<file path="config.mk">
export PLATFORM = asap7
export DESIGN_NAME = mul32_arb
export DESIGN_NICKNAME = d
export VERILOG_FILES = /design/src/rtl/mul32_arb.sv
export SDC_FILE = /design/constraint.sdc
export NUM_CORES = 1
export LEC_CHECK = 0
export ABC_AREA = 1
export ABC_CLOCK_PERIOD_IN_PS = 200
export BUFFER_PORTS_ARGS = -buffer_cell BUFx2_ASAP7_75t_R
export CORE_MARGIN = 2
export CORE_UTILIZATION = 51
export CORNER = BC
export DETAILED_ROUTE_END_ITERATION = 6
export HOLD_SLACK_MARGIN = 8.0
export PLACE_DENSITY = 0.83
export SYNTH_ARGS = -nofsm -noshare
export SYNTH_HDL_FRONTEND = slang
export SYNTH_SLANG_ARGS = --single-unit
</file>
<file path="constraint.sdc">
# times in ps, capacitances in fF
create_clock -name clk -period 200 [get_ports clk]
set_input_delay 0 -clock clk [delete_from_list [all_inputs] [get_ports clk]]
set_output_delay 0 -clock clk [all_outputs]
set_load 3 [all_outputs]
</file>
<file path="src/rtl/mul32_arb.sv">
`default_nettype none
// +--------------------------------------------------------------------------+
// | Module   : mul32_arb                                                     |
// | Purpose  : Two-port round-robin arbiter in front of a fixed-latency      |
// |            pipelined 32x32 multiplier (mul32p). One operation is issued  |
// |            per cycle; a {valid,id} tag pipeline of depth LAT steers each |
// |            returning product to the requester that issued it.           |
// | Ports    : clk, rst (sync, active-low)                                   |
// |            req{0,1}_valid/_ready/_a/_b/_mode  requester handshake+operands|
// |            mul_a/mul_b/mul_mode                operands to mul32p         |
// |            mul_hi/mul_lo                       product from mul32p        |
// |            resp{0,1}_valid/_res                registered result pulses   |
// |            issue{0,1}_cnt                      accepted-op counters       |
// | Revision : 1.0  initial release                                          |
// +--------------------------------------------------------------------------+
module mul32_arb #(
  parameter int LAT = 8
) (
  input  logic        clk,
  input  logic        rst,
  input  logic        req0_valid,
  output logic        req0_ready,
  input  logic [31:0] req0_a,
  input  logic [31:0] req0_b,
  input  logic        req0_mode,
  input  logic        req1_valid,
  output logic        req1_ready,
  input  logic [31:0] req1_a,
  input  logic [31:0] req1_b,
  input  logic        req1_mode,
  output logic [31:0] mul_a,
  output logic [31:0] mul_b,
  output logic        mul_mode,
  input  logic [31:0] mul_hi,
  input  logic [31:0] mul_lo,
  output logic        resp0_valid,
  output logic [63:0] resp0_res,
  output logic        resp1_valid,
  output logic [63:0] resp1_res,
  output logic [31:0] issue0_cnt,
  output logic [31:0] issue1_cnt
);

  // ptr = requester that wins when both are valid
  logic           ptr_q, ptr_d;
  logic [LAT-1:0] tag_vld_q, tag_vld_d;
  logic [LAT-1:0] tag_id_q, tag_id_d;
  logic           resp0_valid_q, resp0_valid_d;
  logic           resp1_valid_q, resp1_valid_d;
  logic [63:0]    resp0_res_q, resp0_res_d;
  logic [63:0]    resp1_res_q, resp1_res_d;
  logic [31:0]    cnt0_q, cnt0_d;
  logic [31:0]    cnt1_q, cnt1_d;

  logic w_gnt0, w_gnt1, w_acc;
  logic w_out_vld, w_out_id;

  // Grant is gated by rst so nothing is accepted (and mul inputs stay 0)
  // while reset is held.
  always_comb begin
    w_gnt0 = rst & req0_valid & (~req1_valid | ~ptr_q);
    w_gnt1 = rst & req1_valid & (~req0_valid |  ptr_q);
    w_acc  = w_gnt0 | w_gnt1;
  end

  assign req0_ready = w_gnt0;
  assign req1_ready = w_gnt1;

  always_comb begin
    mul_a    = 32'd0;
    mul_b    = 32'd0;
    mul_mode = 1'b0;
    if (w_gnt0) begin
      mul_a    = req0_a;
      mul_b    = req0_b;
      mul_mode = req0_mode;
    end else if (w_gnt1) begin
      mul_a    = req1_a;
      mul_b    = req1_b;
      mul_mode = req1_mode;
    end
  end

  // Tag pipeline: stage 0 holds the op issued last cycle, stage LAT-1 lines
  // up with the cycle in which mul32p presents that op's product.
  generate
    if (LAT > 1) begin : g_shift
      always_comb begin
        tag_vld_d = {tag_vld_q[LAT-2:0], w_acc};
        tag_id_d  = {tag_id_q[LAT-2:0],  w_gnt1};
      end
    end else begin : g_single
      always_comb begin
        tag_vld_d = w_acc;
        tag_id_d  = w_gnt1;
      end
    end
  endgenerate

  assign w_out_vld = tag_vld_q[LAT-1];
  assign w_out_id  = tag_id_q[LAT-1];

  always_comb begin
    ptr_d = ptr_q;
    if (w_gnt0) begin
      ptr_d = 1'b1;
    end else if (w_gnt1) begin
      ptr_d = 1'b0;
    end
    resp0_valid_d = w_out_vld & ~w_out_id;
    resp1_valid_d = w_out_vld &  w_out_id;
    resp0_res_d   = resp0_valid_d ? {mul_hi, mul_lo} : resp0_res_q;
    resp1_res_d   = resp1_valid_d ? {mul_hi, mul_lo} : resp1_res_q;
    cnt0_d        = cnt0_q + 32'(w_gnt0);
    cnt1_d        = cnt1_q + 32'(w_gnt1);
  end

  always_ff @(posedge clk) begin
    if (!rst) begin
      ptr_q         <= 1'b0;
      tag_vld_q     <= '0;
      tag_id_q      <= '0;
      resp0_valid_q <= 1'b0;
      resp1_valid_q <= 1'b0;
      resp0_res_q   <= 64'd0;
      resp1_res_q   <= 64'd0;
      cnt0_q        <= 32'd0;
      cnt1_q        <= 32'd0;
    end else begin
      ptr_q         <= ptr_d;
      tag_vld_q     <= tag_vld_d;
      tag_id_q      <= tag_id_d;
      resp0_valid_q <= resp0_valid_d;
      resp1_valid_q <= resp1_valid_d;
      resp0_res_q   <= resp0_res_d;
      resp1_res_q   <= resp1_res_d;
      cnt0_q        <= cnt0_d;
      cnt1_q        <= cnt1_d;
    end
  end

  assign resp0_valid = resp0_valid_q;
  assign resp1_valid = resp1_valid_q;
  assign resp0_res   = resp0_res_q;
  assign resp1_res   = resp1_res_q;
  assign issue0_cnt  = cnt0_q;
  assign issue1_cnt  = cnt1_q;

endmodule
`default_nettype wire
</file>
==> results of run 1 <==
## state kept, by name, summed over array words and instances, names as in the netlist
register     count
issue0_cnt      32
resp1_valid      1
ptr_q            1
resp1_res       64
resp0_res       64
issue1_cnt      32
tag_id_q         8
resp0_valid      1
tag_vld_q        8
## cell usage after synthesis, types with 4 or more instances
cell type | number | area share, %
INVx1 | 242 | 7.0
DFFHQNx1 | 211 | 41
OA21x2 | 141 | 9.6
NAND2x1 | 127 | 7.4
NOR2x1 | 110 | 6.4
BUFx2 | 75 | 3.6
AO32x1 | 65 | 5.0
OA211x2 | 65 | 5.0
AOI21x1 | 31 | 2.4
NAND3x1 | 28 | 3.0
OAI21x1 | 27 | 2.1
AND2x2 | 25 | 1.5
AND3x1 | 17 | 0.99
XOR2x2 | 14 | 1.5
AO21x1 | 9 | 0.52
NOR3x1 | 7 | 0.75
AND4x1 | 5 | 0.34
NAND2x2 | 5 | 0.48
NOR2x2 | 5 | 0.48
OR4x1 | 4 | 0.27
## power groups by stage
stage | combinational [mW] | clock, mW | sequential [mW]
6_report | 0.509 | 1.15 | 1.61
5_1_grt | 0.522 | 1.20 | 1.61
4_1_cts | 0.451 | 1.14 | 1.61
3_5_place_dp | 0.292 | 0 | 1.66
3_3_place_gp | 0.291 | 0 | 1.66
2_1_floorplan | 0.146 | 0 | 1.66
## area by class of cell
type	count	area, um2
flip-flops and latches	211	61.5
fillers	1126	57.0
inverters	244	10.8
clock buffers	31	4.80
multi-input cells	689	73.9
well taps	124	3.62
repair buffers	960	73.9
repair inverters	1	0.0729
## tightest hold or removal path, stage by stage
cell and delay, ps:
BUFx2 11, BUFx2 12, BUFx2 12, BUFx2 12
BUFx2 12, BUFx2 13, OA211x2 21
## per-stage QoR
step,area [um2],hold WS [ps],setup TNS (ps),instances
after floorplan,150,5.57,0,1220
after global placement,186,18.1,0,1763
after detailed placement,186,18.3,0,1763
after CTS,221,-49.2,-917,2176
after global routing,229,8.99,-1803,2260
final,229,12.2,-1119,2260
## layer usage
layer / vias up / GRT usage, %
M7: - / 0.436
M6: 6 / 0.0811
M5: 7 / 4.45
M4: 299 / 9.93
M3: 1629 / 28.9
M2: 8096 / 25.4
M1: 5768 / -
## worst paths after layout
path,startpoint,end,slack [ps]
setup / recovery,ptr_q,mul_a[6],-17
hold / removal,mul_lo[8],resp0_res[8],12
setup reg to reg,ptr_q,issue0_cnt[19],-15
hold reg to reg,tag_id_q[0],tag_id_q[1],30
## cells by family (layout without fill, tap and decap cells)
logic type                Yosys count  in the layout  synth area share [%]
buffers and inverters             321           1236                  10.9
AOI/OAI and AO/OA                 338            338                  24.7
xor gates and xnor gates           14             14                  1.49
DFF                               211            211                  40.9
and+or+nand+nor                   336            337                  22.0
## cells in the final DEF (no fill, tap or decap), types with 4 or more instances in the layout
cell type	n
AO21x1	9
DFFHQNx1	211
BUFx8	22
AND3x1	17
AND4x1	5
BUFx3	105
OA21x2	141
OA211x2	65
NAND2x1	119
AOI21x1	31
NOR2x1	103
OR4x1	4
AND2x2	24
AO32x1	65
NAND2x2	13
OAI21x1	27
INVx1	240
NOR3x1	7
BUFx2	830
NOR2x2	13
XOR2x2	14
BUFx6f	25
NAND3x1	25
## what timing repair did
item | CTS | global route
hold buffers | 363 | 72
resized for setup | 90 | 50
setup buffers | 5 | 10
cloned | 14 | 2
endpoints found under the hold margin | 211 | 115
pin swaps | 15 | 43
endpoints found under the setup margin | 66 | 87
==> impl_metrics.ini, run 1 <==
[worst_setup_path]
top_family_by_delay_on_critical_path = buffers and inverters
arrival_ps = 217
path_common_cell = BUFx3
critical_path_required_ps = 200
crit_type = reg2out
critical_path_peak_fanout = 9
reg2reg_depth = 10
crit_cells = 6
crit_path_start_kind = flip-flop
critical_path.endpoint_type = output port
max_stage_delay_ps = 40
timing.critical_path.slowest_stage_cell = DFFHQNx1
worst-path-buf-inv = 4
crit_path_cell_chain = BUFx3, NOR2x2, INVx5, BUFx12f, AO32x1, BUFx3

[flow_run]
drv.max_cap_violation_count = 0

[grt]
grt_pass1_wl_um = 8100
first_global_vias = 14400
maximum_number_of_pins_on_one_net_before_global_route_repair = 78
grt-ovfl-total = 0
track_usage_pct = 14.1

[timing]
report.final.setup_viol = 93
max_freq_mhz = 4620
post-route-min-period_ps = 217
rsz0062_at_grt = true
worst_clock_skew_ps = 4.87
slew_headroom_pct = 52.8
final_min_period_over_clock_period_pct = 108
max_slew.worst_pin.slew_ps = 151
slew_viol_final = 0
timing_hold_violations_final = 0
worst_slack_ps = -16.7

[final_layout]
post_route_cells_drive_above_1_share_pct = 59.6
final_nets = 2329
num_antenna_cells = 0
postLayoutCoreUtil_pct = 80.0
area_delta_synth_final_pct = 52.1

[floorplan]
floorplan.rows = 62
initial_utilization_pct = 52.6
die_height_um = 21.2
chipWidth_um = 21.2
die-area_um2 = 448
pin_count = 459
core_area_um2 = 286

[yosys]
yosysSeqAreaShare_pct = 40.9
synth_area_um2 = 150
most_instantiated_flip_flop_cell_in_the_synthesis_netlist = DFFHQNx1
synth.ff_latch_count = 211
synthCells = 1220
yosys_warnings = 1
synthesis.nets = 1418
synth_cell_type_count = 25
syn-mean-instance-area_um2 = 0.123
synth-async-reset-ratio_pct = 0

[outcome]
outcome = finished with violations
violations_in_the_final_reports = negative setup slack

[clock_network]
h-tree-depth = 1
clk_latency_ps = 71
clk_root_buffer_cell = BUFx4
cts_sinks = 211
worst_setup_hold_path_clk_slew_ps = 13
clock_path_buffers = 3
cts_made_buffers = 24
tritoncts = done

[detailed_routing]
top_layer_used = M7
routed_via_density = 6.99
drt-pass1-iter-count = 4
wl_m3_um = 2880
totalWireLength_um = 5960
detail-route-antenna-nets = 0
post_drt_wl_per_cell_um = 2.64
wl_m2_um = 1690
detailroute.via_count = 15800
post-route-drc-count = 0
drt_iter0_drc = 307
wl_m4_um = 1060

[min_path]
min_path_type = in2reg
worst_hold_path.num_cells = 7

[power_and_ir_drop]
p_clk_share_pct = 35.3
power.sequential.fraction_pct = 49.1
power_mw = 3.27
power_per_cell_area_nw_per_um2 = 14300
power.net_switching_mw = 0.772
power_switching_share_pct = 23.6
internal_power_mw = 2.50
p_leak_nw = 153
power.share.combinational_pct = 15.6
vdd_ir_drop_max_mv = 7.46

[placed_design]
place.port_buffers = 458
finalWeightedCongestion = 0.681
detailedPlace.worstSlack_ps = 5.11
dp_hpwl_um = 3570
Power figures use the tool's default switching activity.
==> run 2, diff against run 1 <==
--- a/config.mk
+++ b/config.mk
@@ -6,14 +6,15 @@
 export NUM_CORES = 1
 export LEC_CHECK = 0
 export ABC_AREA = 1
-export ABC_CLOCK_PERIOD_IN_PS = 200
+export ABC_CLOCK_PERIOD_IN_PS = 281
 export BUFFER_PORTS_ARGS = -buffer_cell BUFx2_ASAP7_75t_R
 export CORE_MARGIN = 2
-export CORE_UTILIZATION = 51
+export CORE_UTILIZATION = 55
 export CORNER = BC
 export DETAILED_ROUTE_END_ITERATION = 6
 export HOLD_SLACK_MARGIN = 8.0
-export PLACE_DENSITY = 0.83
+export PLACE_DENSITY = 0.88
 export SYNTH_ARGS = -nofsm -noshare
 export SYNTH_HDL_FRONTEND = slang
 export SYNTH_SLANG_ARGS = --single-unit
+export TNS_END_PERCENT = 10
==> constraint.sdc (replaced) <==
# times in ps, capacitances in fF
create_clock -name clk -period 281 [get_ports clk]
set_input_delay 0 -clock clk [delete_from_list [all_inputs] [get_ports clk]]
set_output_delay 0 -clock clk [all_outputs]
set_load 2 [all_outputs]
==> impl_metrics.ini, run 2 (synthesis gave the netlist of run 1 again) <==
[grt]
first_global_vias = 14100
grt-ovfl-total = 0
track_usage_pct = 14.6
maximum_number_of_pins_on_one_net_before_global_route_repair = 113
grt_pass1_wl_um = 7990

[timing]
timing_hold_violations_final = 0
max_slew.worst_pin.slew_ps = 269
report.final.setup_viol = 0
worst_clock_skew_ps = 4.75
max_freq_mhz = 3790
worst_slack_ps = 17.2
post-route-min-period_ps = 264
slew_headroom_pct = 15.9
finalHoldWorstSlack_ps = 11.1
rsz0062_at_grt = false
slew_viol_final = 0
final_min_period_over_clock_period_pct = 93.9
setup_tns_final_ps = 0

[detailed_routing]
wl_m2_um = 1630
totalWireLength_um = 5830
post-route-drc-count = 0
post_drt_wl_per_cell_um = 2.65
detail-route-antenna-nets = 0
routed_via_density = 7.12
wl_m3_um = 2800
drt-pass1-iter-count = 4
wl_m4_um = 1050
detailroute.via_count = 15700
drt_iter0_drc = 356

[power_and_ir_drop]
power_switching_share_pct = 23.1
p_clk_share_pct = 38.0
power.net_switching_mw = 0.544
power.sequential.fraction_pct = 48.6
p_leak_nw = 141
power_per_cell_area_nw_per_um2 = 10700
power.share.combinational_pct = 13.4
vdd_ir_drop_max_mv = 9.84
internal_power_mw = 1.81

[placed_design]
finalWeightedCongestion = 0.658
place.port_buffers = 458
dp_hpwl_um = 3510
detailedPlace.worstSlack_ps = 80.0

[clock_network]
clk_root_buffer_cell = BUFx4
tritoncts = done
clk_latency_ps = 71
cts_made_buffers = 24
post-cts-setup-buffer-count = 0
post_cts_resize_count = 0
cts_sinks = 211
cts_hold_buffers = 357
h-tree-depth = 1
worst_setup_hold_path_clk_slew_ps = 15
clock_path_buffers = 3

[final_layout]
seqCellArea_um2 = 61.5
final_nets = 2270
area_delta_synth_final_pct = 46.3
post_route_cells_drive_above_1_share_pct = 57.7
num_antenna_cells = 0
final_cell_mix = BUFx2 (892), INVx1 (241), DFFHQNx1 (211)
multi_input_area_um2 = 72.5
number_of_filler_instances_in_the_final_layout = 962
layout_commonest_cell = BUFx2

[worst_setup_path]
critical_path_peak_fanout = 67
critical_path_required_ps = 281
arrival_ps = 264
critical_path.endpoint_type = output port
worst_setup_path_startpoint = ptr_q
crit_type = reg2out
crit_path_start_kind = flip-flop
critical_path.reg2reg.startpoint = issue0_cnt[3]

[floorplan]
core_area_um2 = 267
die_height_um = 20.5
floorplan.rows = 60
initial_utilization_pct = 56.3
chipWidth_um = 20.5
pin_count = 459
die-area_um2 = 422

[min_path]
hold_path_startpoint = mul_lo[28]
min_path_type = in2reg

[outcome]
outcome = finished, final reports clean

[flow_run]
drv.max_cap_violation_count = 0
-- run 2: worst paths after layout --
kind / depth (start not counted) / slack (ps) / end
worst max-delay path: 5 / 17 / mul_b[4]
worst min-delay path: 7 / 11 / resp0_res[28]
worst max register to register: 8 / 79 / issue0_cnt[14]
worst min register to register: 1 / 29 / tag_vld_q[2]
-- run 2: per-stage QoR --
| step | area (um2) | instances | total power, mW | util, % |
|---|---|---|---|---|
| floorplan | 150 | 1220 | 1.27 | - |
| global placement | 183 | 1737 | 1.37 | 68.7 |
| detailed placement | 183 | 1737 | 1.37 | 68.7 |
| CTS | 215 | 2131 | 2.31 | 80.5 |
| global route | 220 | 2203 | 2.39 | 82.5 |
| finish | 220 | 2203 | 2.35 | 82.5 |
-- run 2: worst max-delay path: stages, from the launching register on --
cell	delay (ps)
DFFHQNx1	47
AND2x2	25
NOR2x1	13
BUFx3	40
AO32x1	40
BUFx2	17
-- run 2: cell type report --
type | instances | share of cell area (%)
multi-input combinational | 688 | 33.0
timing repair buffer | 903 | 30.1
sequential | 211 | 28.0
inverter | 244 | 4.87
clock buffer | 37 | 2.51
tap | 120 | 1.59
-- run 2: power by group through the flow --
stage | clock, mW | combinational [mW] | sequential, mW
final | 0.894 | 0.316 | 1.14
after global routing | 0.926 | 0.325 | 1.14
after CTS | 0.882 | 0.283 | 1.14
after detailed placement | 0 | 0.195 | 1.18
after global placement | 0 | 0.194 | 1.18
after floorplan | 0 | 0.0935 | 1.18
-- run 2: routing by layer --
layer / track usage [%] / vias to the layer above
M1: - / 5658
M2: 26.4 / 7995
M3: 30.1 / 1709
M4: 9.76 / 324
M5: 5.29 / 4
M6: 0 / 0
M7: 0 / -
